<file path="config.mk">
export PLATFORM = ihp-sg13g2
export DESIGN_NAME = booking_checkout
export DESIGN_NICKNAME = d
export VERILOG_FILES = /design/src/rtl/hotel_pkg.sv /design/src/rtl/note_dispenser.sv /design/src/rtl/booking_checkout.sv
export SDC_FILE = /design/constraint.sdc
export NUM_CORES = 1
export LEC_CHECK = 0
export BUFFER_PORTS_ARGS = -buffer_cell sg13g2_buf_2
export CORE_MARGIN = 20
export CORE_UTILIZATION = 60
export DETAILED_ROUTE_END_ITERATION = 6
export PLACE_DENSITY = 0.81
export SLEW_MARGIN = 20
export SYNTH_ARGS = -nofsm -noshare
export SYNTH_HDL_FRONTEND = slang
export SYNTH_SLANG_ARGS = --single-unit
</file>
<file path="constraint.sdc">
create_clock -name clk -period 4.5 [get_ports clk]
set_clock_uncertainty 0.1 [all_clocks]
set_input_delay 0.675 -clock clk [delete_from_list [all_inputs] [get_ports clk]]
set_output_delay 0.675 -clock clk [all_outputs]
set_load 0.01 [all_outputs]
</file>
<file path="src/rtl/hotel_pkg.sv">
// Shared definitions for the hotel booking/checkout slice: note codes, values, checkout states.
package hotel_pkg;

    localparam logic [2:0] NOTE_NONE = 3'd0;
    localparam logic [2:0] NOTE_10   = 3'd1;
    localparam logic [2:0] NOTE_20   = 3'd2;
    localparam logic [2:0] NOTE_50   = 3'd3;
    localparam logic [2:0] NOTE_100  = 3'd4;
    localparam logic [2:0] NOTE_200  = 3'd5;
    localparam logic [2:0] NOTE_500  = 3'd6;

    localparam int unsigned NOTE_VAL_W = 10;

    typedef enum logic [2:0] {
        ST_IDLE,
        ST_COLLECT,
        ST_CHANGE,
        ST_REFUND,
        ST_RECEIPT
    } checkout_state_t;

    // Face value of a note code; 0 for the unused codes 0 and 7.
    function automatic logic [NOTE_VAL_W-1:0] note_value(input logic [2:0] code);
        case (code)
            NOTE_10:  note_value = 10'd10;
            NOTE_20:  note_value = 10'd20;
            NOTE_50:  note_value = 10'd50;
            NOTE_100: note_value = 10'd100;
            NOTE_200: note_value = 10'd200;
            NOTE_500: note_value = 10'd500;
            default:  note_value = 10'd0;
        endcase
    endfunction

endpackage

</file>
<file path="src/rtl/note_dispenser.sv">
// Greedy note dispenser: after load, emits one largest-fitting note per cycle, then done + residue.
module note_dispenser
    import hotel_pkg::*;
#(
    parameter int unsigned BILL_W = 16
) (
    input  logic              clk,
    input  logic              rst,
    input  logic              load,
    input  logic [BILL_W-1:0] amount,
    output logic              note_valid,
    output logic [2:0]        note_code,
    output logic              done,
    output logic [3:0]        residue
);

    logic              active;
    logic [BILL_W-1:0] remaining;
    logic [2:0]        pick_code;

    // Largest note that still fits in the remaining amount.
    always_comb begin
        pick_code = NOTE_NONE;
        if (remaining >= BILL_W'(500))      pick_code = NOTE_500;
        else if (remaining >= BILL_W'(200)) pick_code = NOTE_200;
        else if (remaining >= BILL_W'(100)) pick_code = NOTE_100;
        else if (remaining >= BILL_W'(50))  pick_code = NOTE_50;
        else if (remaining >= BILL_W'(20))  pick_code = NOTE_20;
        else if (remaining >= BILL_W'(10))  pick_code = NOTE_10;
    end

    // Dispense sequencer; done pulses once the remainder drops below the smallest note.
    always_ff @(posedge clk or posedge rst) begin
        if (rst) begin
            active     <= 1'b0;
            remaining  <= '0;
            note_valid <= 1'b0;
            note_code  <= NOTE_NONE;
            done       <= 1'b0;
            residue    <= 4'd0;
        end else begin
            note_valid <= 1'b0;
            note_code  <= NOTE_NONE;
            done       <= 1'b0;
            if (load) begin
                active    <= 1'b1;
                remaining <= amount;
            end else if (active) begin
                if (pick_code != NOTE_NONE) begin
                    note_valid <= 1'b1;
                    note_code  <= pick_code;
                    remaining  <= remaining - BILL_W'(note_value(pick_code));
                end else begin
                    active  <= 1'b0;
                    done    <= 1'b1;
                    residue <= remaining[3:0];
                end
            end
        end
    end

endmodule

</file>
<file path="src/rtl/booking_checkout.sv">
// Checkout stage: captures a booking, collects notes, dispenses change or refund, issues receipt.
module booking_checkout
    import hotel_pkg::*;
#(
    parameter int unsigned BILL_W         = 16,
    parameter int unsigned TIMEOUT_CYCLES = 1000
) (
    input  logic              clk,
    input  logic              rst,
    input  logic              booking_valid,
    input  logic [BILL_W-1:0] bill,
    input  logic [2:0]        room_id,
    input  logic              pay_valid,
    input  logic [2:0]        pay_code,
    input  logic              cancel,
    output logic              busy,
    output logic              booking_reject,
    output logic              pay_reject,
    output logic [BILL_W-1:0] paid_total,
    output logic              note_valid,
    output logic [2:0]        note_code,
    output logic              refund_flag,
    output logic              receipt_valid,
    output logic [2:0]        receipt_room,
    output logic [3:0]        change_residue,
    output logic              timeout_err
);

    localparam int unsigned TIMER_W = $clog2(TIMEOUT_CYCLES + 1);

    checkout_state_t   state;
    logic [BILL_W-1:0] bill_r;
    logic [2:0]        room_r;
    logic [TIMER_W-1:0] timer;

    logic              code_ok;
    logic              fits;
    logic [BILL_W:0]   sum_wide;
    logic              pay_accept;
    logic              timer_fire;
    logic              change_load;
    logic              refund_load;
    logic              disp_load;
    logic [BILL_W-1:0] disp_amount;
    logic              disp_done;
    logic [3:0]        disp_residue;

    // Note qualification and dispenser load decisions for the current cycle.
    always_comb begin
        code_ok     = (note_value(pay_code) != '0);
        sum_wide    = {1'b0, paid_total} + (BILL_W+1)'(note_value(pay_code));
        fits        = !sum_wide[BILL_W];
        pay_accept  = (state == ST_COLLECT) && pay_valid && !cancel && code_ok && fits;
        timer_fire  = (state == ST_COLLECT) && !cancel && !pay_accept &&
                      (timer == TIMER_W'(TIMEOUT_CYCLES - 1));
        change_load = pay_accept && (sum_wide[BILL_W-1:0] >= bill_r);
        refund_load = (state == ST_COLLECT) && (cancel || timer_fire) && (paid_total != '0);
        disp_load   = change_load || refund_load;
        disp_amount = change_load ? (sum_wide[BILL_W-1:0] - bill_r) : paid_total;
    end

    note_dispenser #(
        .BILL_W (BILL_W)
    ) u_dispenser (
        .clk        (clk),
        .rst        (rst),
        .load       (disp_load),
        .amount     (disp_amount),
        .note_valid (note_valid),
        .note_code  (note_code),
        .done       (disp_done),
        .residue    (disp_residue)
    );

    // Checkout FSM with capture registers, paid accumulator and idle timer.
    always_ff @(posedge clk or posedge rst) begin
        if (rst) begin
            state          <= ST_IDLE;
            bill_r         <= '0;
            room_r         <= 3'd0;
            timer          <= '0;
            busy           <= 1'b0;
            booking_reject <= 1'b0;
            pay_reject     <= 1'b0;
            paid_total     <= '0;
            refund_flag    <= 1'b0;
            receipt_valid  <= 1'b0;
            receipt_room   <= 3'd0;
            change_residue <= 4'd0;
            timeout_err    <= 1'b0;
        end else begin
            booking_reject <= booking_valid && (state != ST_IDLE);
            pay_reject     <= pay_valid && ((state != ST_COLLECT) ||
                                            (!cancel && (!code_ok || !fits)));
            timeout_err    <= timer_fire;
            receipt_valid  <= 1'b0;
            case (state)
                ST_IDLE: begin
                    if (booking_valid) begin
                        bill_r     <= bill;
                        room_r     <= room_id;
                        paid_total <= '0;
                        timer      <= '0;
                        busy       <= 1'b1;
                        if (bill == '0) begin
                            state          <= ST_RECEIPT;
                            receipt_valid  <= 1'b1;
                            receipt_room   <= room_id;
                            change_residue <= 4'd0;
                        end else begin
                            state <= ST_COLLECT;
                        end
                    end
                end
                ST_COLLECT: begin
                    if (cancel || timer_fire) begin
                        if (paid_total != '0) begin
                            state       <= ST_REFUND;
                            refund_flag <= 1'b1;
                        end else begin
                            state <= ST_IDLE;
                            busy  <= 1'b0;
                        end
                    end else if (pay_accept) begin
                        paid_total <= sum_wide[BILL_W-1:0];
                        timer      <= '0;
                        if (change_load) state <= ST_CHANGE;
                    end else begin
                        timer <= timer + TIMER_W'(1);
                    end
                end
                ST_CHANGE: begin
                    if (disp_done) begin
                        state          <= ST_RECEIPT;
                        receipt_valid  <= 1'b1;
                        receipt_room   <= room_r;
                        change_residue <= disp_residue;
                    end
                end
                ST_REFUND: begin
                    if (disp_done) begin
                        state       <= ST_IDLE;
                        refund_flag <= 1'b0;
                        busy        <= 1'b0;
                    end
                end
                ST_RECEIPT: begin
                    state <= ST_IDLE;
                    busy  <= 1'b0;
                end
                default: begin
                    state <= ST_IDLE;
                    busy  <= 1'b0;
                end
            endcase
        end
    end

endmodule

</file>
# After elaboration in Yosys (flattened, before gate mapping)
# Cells that the tools add are included.
word_totals:
  regBits: 87
  out_inout_bits: 33
  wordCells: 164
op_classes:
  add_sub_neg: 4
  order_cmp: 7
  n_eq_ne: 28
  muxes: 62
  bitwise_logic: 3
  reduce_logical: 41
ops:
  columns: ["cell", "count"]
  rows:
  - ["$mux W16", 7]
  - ["$pmux W9 S6", 2]
  - ["$mux W10", 6]
  - ["$mux W3", 18]
  - ["$pmux W16 S2", 1]
  - ["$pmux W10 S2", 1]
  - ["$eq A3 B2 Y1 const B", 6]
  - ["$eq A3 B3 Y1 const B", 6]
  - ["$add A16 B10 Y17", 1]
  - ["$mux W1", 17]
  - ["$ge A16 B16 Y1", 1]
  - ["$ge A16 B4 Y1 const B", 1]
  - ["$ge A16 B5 Y1 const B", 1]
  - ["$ge A16 B6 Y1 const B", 1]
  - ["$ge A16 B7 Y1 const B", 1]
  - ["$ge A16 B8 Y1 const B", 1]
  - ["$ge A16 B9 Y1 const B", 1]
  - ["$logic_not A16 Y1", 1]
  - ["$reduce_bool A16 Y1", 1]
  - ["$sub A16 B10 Y16", 1]
  - ["$sub A16 B16 Y16", 1]
  - ["$logic_and A1 B1 Y1", 13]
  - ["$mux W4", 3]
  - ["$pmux W3 S4", 1]
  - ["other kinds (23)", 52]

# Depth between registers and ports, before layout
# Gate-level depths: netlist of run 1.
depth:
  depth_word: 17
  ltp_mapped: 21
  depth_no_buf: 16

# Modules after synthesis
# From an unflattened synthesis of run 1, not the netlist that was laid out.
unflattened:
  hier_cells: 889
  area_unflattened_um2: 12277.4
by_module_without_submodules:
  columns: ["module", "instances", "cells_per_inst", "area_each_um2", "seq_area_each_um2"]
  rows:
  - ["booking_checkout", 1, 677, 9102.3, 2939.3]
  - ["note_dispenser", 1, 212, 3175.0, 1273.7]

# Worst setup path after synthesis of run 1
# No wires, ideal clock.
synth_timing:
  path_kind: "input to register"
  startpoint: "in pay_code[1]"
  endpoint: "reg state[1]"
  setup_time_ps: 122
  arrival_ps: 2800
  slack_ps: 1478
  path_stages: 18
  cell_sequence: "buf_8 buf_8 o21ai_1 a21oi_2 a221oi_1 xnor2_1 a221oi_1 a221oi_1 a21oi_2 a221oi_1 buf_2 nand3_1 buf_4 nand3_1 nand2_2 buf_2 o21ai_1 mux2_1"
synth_via:
  elab_chain_cells: 11
  word_cells_on_any_way: 23
synth_lines:
  columns: ["item", "line", "source"]
  rows:
  - ["from (decl)", "booking_checkout.sv:14", "input logic [2:0] pay_code,"]
  - ["$eq A3 B3 Y1, or another cell as far along", "hotel_pkg.sv:24", "case (code)"]
  - ["$pmux W9 S6 *", "hotel_pkg.sv:24", null]
  - ["branches (longest 9 deep; another with $add A16 B10 Y17)", null, null]
  - ["to (signal assigned)", "booking_checkout.sv:118", "state <= ST_REFUND;"]
  - ["to (signal assigned)", "booking_checkout.sv:121", "state <= ST_IDLE;"]
  - ["to (signal assigned)", "booking_checkout.sv:127", "if (change_load) state <= ST_CHANGE;"]
  - ["to (decl)", "booking_checkout.sv:31", "checkout_state_t state;"]
# Every way passes the cells marked *.
# A chain may end at the register's enable or synchronous reset.

# Worst setup path in the final report of run 1
layout_timing:
  startpoint: "in pay_code[0]"
  endpoint: "reg u_dispenser.remaining[9]"
layout_via:
  elab_chain_cells: 14
  word_cells_on_any_way: 27
layout_lines:
  columns: ["item", "line", "source"]
  rows:
  - ["$eq A3 B3 Y1, or another cell as far along", "hotel_pkg.sv:24", null]
  - ["$pmux W9 S6 *", "hotel_pkg.sv:24", null]
  - ["branches (longest 12 deep; another with $add A16 B10 Y17)", null, null]
  - ["to (signal assigned)", "note_dispenser.sv:47", "remaining <= amount;"]
  - ["to (signal assigned)", "note_dispenser.sv:52", "remaining <= remaining - BILL_W'(note_value(pick_code));"]
  - ["to (decl)", "note_dispenser.sv:18", "logic [BILL_W-1:0] remaining;"]
# Marked as above.

==> qor.yml, run 1 <==
worst_setup_path:
  worst-endpoint-arrival_ns: 3.90
  crit_required_ns: 4.57
  slowest_stage: "a221oi_1"
  endpoint_type_of_the_worst_setup_path: "flip-flop"
  slowest_delay_ns: 0.45
  worst-setup-path-type: "in -> reg"
  startpoint_type_of_the_worst_setup_path: "input port"
  maximum_fanout_along_the_worst_path: 8
  worstPathCellList: "buf_2 > buf_1 > nand3_1 > a221oi_1 > a21oi_1 > a21o_1 > a22oi_1 > xnor2_1 > a21oi_1 > a221oi_1 > buf_1 > nand3_1 > nand3_1 > nand2_2 > buf_2 > nor3_2 > buf_1 > inv_1 > o21ai_1 > or2_1 > a22oi_1"
logic_synthesis:
  syn-cell-area_um2: 12100
  largest_family_of_logic_cells_by_synthesized_area: "simple AND/OR/NAND/NOR gates"
  synth.most_common_cell: "o21ai_1"
  top_post_synthesis_cells_by_count: "o21ai_1, dfrbpq_1, nand2_1"
  synth_top_cells_by_area: "dfrbpq_1, o21ai_1, mux2_1, a221oi_1, a21oi_1"
  synth_xor_xnor_area_share: 0.0612
  yosys_warnings: 1
  post_synth_and_or_nand_nor_area_fraction: 0.244
  postSynthNetCount: 911
  ys_seq_elements: 86
  synthesized_netlist_cell_count: 884
  synth_compound_gate_area_share: 0.206
  dominantRegCellSynth: "dfrbpq_1"
  muxShareOfSynthArea: 0.0555
  netlist-cell-type-count: 36
  post_synth.cell_area_avg_um2: 13.7
  synth.yosys.seq_area_share: 0.348
  synth_top_area_frac: 0.348
  synth_top_cell_by_area: "dfrbpq_1"
finish:
  final_area_um2: 13200
  nFillCells: 963
  stdcell_count: 950
  postLayoutCoreUtil: 0.683
  synthToLayoutAreaGrowth_pct: 8.84
  layout.nets: 969
  antenna-diode-count: 0
  share_of_layout_cells_above_drive_strength_1: 0.0926
drt:
  avgViaCountPerCell: 7.22
  iter_0_drt_violations: 527
  metal4RoutedLength_mm: 1.94
  ant_nets: 0
  route.final.wire_length_mm: 27.5
  drc: 0
  wire_length_the_detailed_router_placed_on_metal2_mm: 13.8
  metal3_length_mm: 11.7
  wire_per_inst_um: 28.9
  num_vias: 6858
  drt_pass_1_iters: 5
cts:
  h_tree_levels: 4
  worst_skew_pair_later_pin_latency_ns: 0.30
  cts_tree: "built"
  cts_root_buf: "buf_8"
  cts-root-to-sink-buffers: 2
  cts_setup_buffers: 0
  num_clock_sinks: 86
  worst_setup_hold_path_clk_slew_ns: 0.03
  ctsResizeCount: 0
  hold_buffers: 0
  tritoncts_buffers: 17
run_status:
  status: "finished, violations left"
  failed_checks: "max-fanout violations"
sta:
  fin_tns_setup_ns: 0
  max_slew_margin: 0.793
  maxClockFrequency_mhz: 261
  drv_fanout: 1
  final.period_utilization: 0.852
  final_period_minus_worst_setup_slack_ns: 3.83
  final.hold.worst_slack_ns: 0.195
  worst_margin_slew_ns: 0.519
  setup_viol: 0
  timing_max_transition_violations_final: 0
  unrepaired_setup_endpoints_after_global_routing: "false"
  finalHoldViolations: 0
  fin_ws_ns: 0.668
grt:
  overflow: 0
  antenna_found_initial: 0
  grt_max_degree: 17
  global_route_wire_length_before_repair_mm: 42.9
  grt_usage: 0.110
  via_count_of_the_first_global_routing_pass: 6510
floorplan:
  fp.dieH_um: 182
  well_tap_count: 0
  floorplan.io_pins: 60
  area_of_the_core_um2: 19300
  initial_utilization: 0.628
  floorplan.rows: 36
  chipWidth_um: 182
  design.die.area_um2: 33100
power:
  power.density_cell_area_nw_per_um2: 318
  power.ir.vdd_worst_v: 0.00564
  total_power_mw: 4.19
  p_leak_nw: 459
place:
  dp.final_hpwl_mm: 21.4
  place_worst_setup_slack_ns: 0.510
  placedInstanceArea_um2: 12400
  place_congestion: 0.510
  port-buffer-count: 58
  count_of_placed_standard_cells_including_taps: 923
min_path:
  holdCritPathClass: "reg -> reg"
run:
  maxCapViolations: 0
[cells by family after synthesis]
| logic type | after synthesis |
|---|---|
| multiplexers | 37 |
| flip-flops | 86 |
| buffers and inverters | 136 |
| XOR/XNOR | 51 |
| other | 1 |
| AO/OA/AOI/OAI | 238 |
| AND/OR/NAND/NOR | 335 |
[area by class of cell]
| type | count | area, µm² | area share |
|---|---|---|---|
| Clock inverter | 10 | 54.4 | 0.00414 |
| Sequential cell | 86 | 4210 | 0.320 |
| Clock buffer | 17 | 749 | 0.0569 |
| Inverter | 51 | 279 | 0.0212 |
| Multi-Input combinational cell | 661 | 6850 | 0.521 |
| Tie cell | 1 | 7.26 | 0.000551 |
| Timing Repair Buffer | 124 | 1010 | 0.0765 |
[registers in the layout, summed over array words and instances (netlist names)]
signal and count:
change_residue 4, timer 10, refund_flag 1, bill_r 16
pay_reject 1, u_dispenser.done 1, u_dispenser.remaining 16, u_dispenser.note_code 3
timeout_err 1, paid_total 15, busy 1, u_dispenser.note_valid 1
receipt_room 3, receipt_valid 1, u_dispenser.residue 4, u_dispenser.active 1
state 3, room_r 3, booking_reject 1
[per-layer routing]
metal / GRT usage / vias to the layer above / part of all wire
Metal5: 0 / - / 0.0012
Metal4: 0.00635 / 9 / 0.071
Metal3: 0.163 / 368 / 0.42
Metal2: 0.284 / 3223 / 0.50
Metal1: - / 3258 / -
[layout by cell type, fill, tap and decap left out, types with 16 or more instances in the layout]
master     n
nand2b_1  26
dfrbpq_1  86
nand2_1   75
nor2b_1   17
and2_1    23
or2_1     17
buf_2     59
a21oi_1   62
buf_16    16
o21ai_1   94
buf_1     65
a221oi_1  39
nor2_1    66
xnor2_1   37
a22oi_1   25
mux2_1    37
inv_1     60
nor3_1    22
nand3_1   36
[path summary, 6_finish.rpt]
| check | depth (start not counted) | endpoint | start | slack, ns |
|---|---|---|---|---|
| min | 2 | busy$_DFFE_PP0P_ | busy$_DFFE_PP0P_ | 0.19 |
| min reg2reg | 2 | busy$_DFFE_PP0P_ | busy$_DFFE_PP0P_ | 0.19 |
| max reg2reg | 19 | u_dispenser.remaining[9]$_DFFE_PP0P_ | paid_total[2]$_DFFE_PP0P_ | 1.01 |
| max in group asynchronous | 5 | bill_r[9]$_DFFE_PP0P_ | rst | 3.00 |
| max | 21 | u_dispenser.remaining[9]$_DFFE_PP0P_ | pay_code[0] | 0.67 |
| min in group asynchronous | 2 | pay_reject$_DFF_PP0_ | rst | 0.52 |
[worst max-delay path: cells and delay by family]
kind,cells,cell delay [ns]
buffers and inverters,6,0.81
and+or+nand+nor,6,0.94
xor gates and xnor gates,1,0.24
AOI/OAI and AO/OA,8,1.25
[where the power goes]
part	total [mW]	internal (mW)	switching, mW
clock	0.796	0.538	0.257
combinational	1.77	0.717	1.05
sequential	1.62	1.41	0.213
total	4.19	2.66	1.52
Power figures use the tool's default switching activity.
==> inputs of run 2 (changes only) <==
--- a/config.mk
+++ b/config.mk
@@ -13,4 +13,6 @@
 export SLEW_MARGIN = 20
 export SYNTH_ARGS = -nofsm -noshare
 export SYNTH_HDL_FRONTEND = slang
+export SYNTH_HIERARCHICAL = 1
 export SYNTH_SLANG_ARGS = --single-unit
+export TNS_END_PERCENT = 10
==> qor.yml, run 2 <==
drt:
  drc: 0  # unchanged
  ant_nets: 0  # unchanged
  avgViaCountPerCell: 6.73  # was 7.22
  drt_pass_1_iters: 4  # was 5
  wire_per_inst_um: 25.8  # was 28.9 µm
  route.final.wire_length_mm: 25.1  # was 27.5 mm
  iter_0_drt_violations: 406  # was 527
  num_vias: 6538  # was 6858
cts:
  cts_tree: "built"  # unchanged
  num_clock_sinks: 86  # unchanged
  cts_setup_buffers: 0  # unchanged
  cts-root-to-sink-buffers: 2  # unchanged
  worst_skew_pair_later_pin_latency_ns: 0.31  # was 0.30 ns
  hold_buffers: 0  # unchanged
  worst_setup_hold_path_clk_slew_ns: 0.03  # about the same
  tritoncts_buffers: 17  # unchanged
  ctsResizeCount: 0  # unchanged
  h_tree_levels: 4  # unchanged
  cts_root_buf: "buf_8"  # unchanged
grt:
  grt_max_degree: 17  # unchanged
  via_count_of_the_first_global_routing_pass: 6257  # was 6510
  overflow: 0  # unchanged
  global_route_wire_length_before_repair_mm: 40.1  # was 42.9 mm
  grt_usage: 0.101  # was 0.110
  antenna_found_initial: 0  # unchanged
sta:
  fin_tns_setup_ns: 0  # unchanged
  worst_margin_slew_ns: 0.509  # was 0.519 ns
  final_period_minus_worst_setup_slack_ns: 3.86  # was 3.83 ns
  timing_max_transition_violations_final: 0  # unchanged
  maxClockFrequency_mhz: 259  # was 261 MHz
  final.hold.worst_slack_ns: 0.193  # was 0.195 ns
  unrepaired_setup_endpoints_after_global_routing: "false"  # unchanged
  finalHoldViolations: 0  # unchanged
  setup_viol: 0  # unchanged
  final.period_utilization: 0.859  # was 0.852
  max_slew_margin: 0.797  # was 0.793
  drv_fanout: 1  # unchanged
logic_synthesis:
  dominantRegCellSynth: "dfrbpq_1"  # unchanged
  top_post_synthesis_cells_by_count: "o21ai_1, nand2_1, dfrbpq_1"  # was o21ai_1, dfrbpq_1, nand2_1
  synthesized_netlist_cell_count: 889  # was 884
  synth.most_common_cell: "o21ai_1"  # unchanged
  post_synth.cell_area_avg_um2: 13.8  # was 13.7 µm²
  synth_top_area_frac: 0.343  # was 0.348
  syn-cell-area_um2: 12300  # was 12100 µm²
  ys_seq_elements: 86  # unchanged
  postSynthNetCount: 916  # was 911
  synth.yosys.seq_area_share: 0.343  # was 0.348
  synth_top_cell_by_area: "dfrbpq_1"  # unchanged
  synth_top_cells_by_area: "dfrbpq_1, o21ai_1, mux2_1, xnor2_1, nand2_1"  # was dfrbpq_1, o21ai_1, mux2_1, a221oi_1, a21oi_1
  yosys_warnings: 4  # was 1
  netlist-cell-type-count: 41  # was 36
worst_setup_path:
  maximum_fanout_along_the_worst_path: 8  # unchanged
  r2r_cells: 16  # was 19
  worst-endpoint-arrival_ns: 3.94  # was 3.90 ns
  crit_required_ns: 4.58  # was 4.57 ns
  worst-setup-path-type: "in -> reg"  # unchanged
  r2r-start: "paid_total[1]$_DFFE_PP0P_"  # was paid_total[2]$_DFFE_PP0P_
  endpoint_type_of_the_worst_setup_path: "flip-flop"  # unchanged
  startpoint_type_of_the_worst_setup_path: "input port"  # unchanged
  crit-reg2reg-capture: "u_dispenser/residue[3]$_DFFE_PP0P_"  # was u_dispenser.remaining[9]$_DFFE_PP0P_
  r2r_setup_slack_ns: 0.95  # was 1.01 ns
finish:
  stdcell_count: 972  # was 950
  biggestRegsByFlops: "bill_r (16), u_dispenser/remaining (16), paid_total (15)"  # was bill_r (16), u_dispenser.remaining (16), paid_total (15)
  antenna-diode-count: 0  # unchanged
  mostFrequentLayoutCells: "o21ai_1, nand2_1, dfrbpq_1, nor2_1, buf_1"  # was o21ai_1, dfrbpq_1, nand2_1, nor2_1, buf_1
  final_area_um2: 13500  # was 13200 µm²
  share_of_layout_cells_above_drive_strength_1: 0.101  # was 0.0926
  synthToLayoutAreaGrowth_pct: 9.71  # was 8.84%
  mostFrequentLayoutCell: "o21ai_1"  # unchanged
  nFillCells: 1029  # was 963
  layout.nets: 991  # was 969
power:
  power.density_cell_area_nw_per_um2: 277  # was 318 nW/µm²
  total_power_mw: 3.73  # was 4.19 mW
  clock_power_share: 0.212  # was 0.190
  p_leak_nw: 478  # was 459 nW
  netSwitchingFraction: 0.333  # was 0.364
  power.ir.vdd_worst_v: 0.00811  # was 0.00564 V
  power.share.sequential: 0.403  # was 0.387
  p_comb_frac: 0.385  # was 0.423
  power_internal_mw: 2.49  # was 2.66 mW
  switching_power_mw: 1.24  # was 1.52 mW
floorplan:
  fp.dieH_um: 183  # was 182 µm
  chipWidth_um: 183  # was 182 µm
  floorplan.rows: 37  # was 36
  design.die.area_um2: 33500  # was 33100 µm²
  area_of_the_core_um2: 19900  # was 19300 µm²
  initial_utilization: 0.616  # was 0.628
  well_tap_count: 0  # unchanged
  floorplan.io_pins: 60  # unchanged
min_path:
  hold_end: "timer[2]$_DFFE_PP0P_"  # was busy$_DFFE_PP0P_
  min_from: "timer[2]$_DFFE_PP0P_"  # was busy$_DFFE_PP0P_
  min_delay_path_depth: 1  # was 2
  holdCritPathClass: "reg -> reg"  # unchanged
run_status:
  status: "finished, violations left"  # unchanged
  failed_checks: "max-fanout violations"  # unchanged
place:
  count_of_placed_standard_cells_including_taps: 945  # was 923
  port-buffer-count: 58  # unchanged
  dp.final_hpwl_mm: 19.7  # was 21.4 mm
  place_congestion: 0.506  # was 0.510
  placedInstanceArea_um2: 12700  # was 12400 µm²
run:
  maxCapViolations: 0  # unchanged
==> run 2: cell types whose count changed after synthesis, sizes merged, moves of 8 or more <==
cell / change
nor2: +10
xnor2: +13
nand4: +15
a221oi: -23
mux2: +9
nor3: +8
nand3: -15
a21oi: -14
inv: -9
buf: -17
nand2: +17
and2: +9
xor2: -10
==> run 2: power by group through the flow <==
stage / Combinational [mW] / Clock, mW / Sequential [mW]
global route: 1.58 / 0.833 / 1.53
floorplan: 1.15 / 0 / 1.43
CTS: 1.42 / 0.802 / 1.50
detailed placement: 1.41 / 0 / 1.51
global placement: 1.39 / 0 / 1.51
finish: 1.44 / 0.790 / 1.50
==> run 2: cell type report <==
cell class / instances / area (µm²) / area share
multi-input cells: 692 / 7210 / 0.535
flip-flops and latches: 86 / 4210 / 0.313
repair buffers: 124 / 1010 / 0.0748
clock buffers: 17 / 749 / 0.0556
inverters: 42 / 229 / 0.0170
clock inverters: 10 / 54.4 / 0.00404
tie cells: 1 / 7.26 / 0.000539
==> run 2: kinds of logic after synthesis <==
kind of cell	after synthesis	share of synthesized area
multiplexers	46	0.0680
flip-flops	86	0.343
buffers and inverters	110	0.0690
XOR/XNOR	54	0.0638
AND/OR/NAND/NOR	394	0.293
AO/OA/AOI/OAI	198	0.163
other	1	0.000591
==> run 2: worst max path at each step <==
stage,start,slack (ns),to,cells past startpoint
2_1_floorplan,pay_code[2],1.05,u_dispenser/remaining[15]$_DFFE_PP0P_,20
3_3_place_gp,pay_code[2],0.58,u_dispenser/residue[1]$_DFFE_PP0P_,17
3_5_place_dp,pay_code[2],0.39,u_dispenser/residue[1]$_DFFE_PP0P_,17
4_1_cts,pay_code[2],0.70,u_dispenser/residue[3]$_DFFE_PP0P_,17
5_1_grt,pay_code[2],0.34,u_dispenser/residue[3]$_DFFE_PP0P_,17
6_report,pay_code[2],0.64,u_dispenser/residue[3]$_DFFE_PP0P_,17
==> run 2: worst max-delay path, stage by stage <==
cell and delay (ns):
buf_2 0.08, buf_1 0.13, nor2b_1 0.34, xnor2_1 0.19, nand2b_1 0.11, a22oi_1 0.17
a21oi_1 0.14, o21ai_1 0.25, a221oi_1 0.21, or3_2 0.23, and3_1 0.16, a22oi_1 0.13
nand2_1 0.19, or2_1 0.21, nand2b_1 0.15, nor3_1 0.34, mux2_1 0.24
==> run 2: per-stage QoR <==
step / util / setup slack, ns
floorplan: - / 1.05
global placement: 0.635 / 0.584
detailed placement: 0.635 / 0.388
CTS: 0.676 / 0.698
global route: 0.676 / 0.335
finish: 0.676 / 0.635
==> run 2: routing by layer <==
layer,track usage,share of wire,vias to the layer above,wire [µm]
Metal5,0,0,-,0
Metal4,0.00592,0.059,0,1490
Metal2,0.260,0.51,3004,12700
Metal3,0.153,0.43,235,10900
Metal1,-,-,3299,-
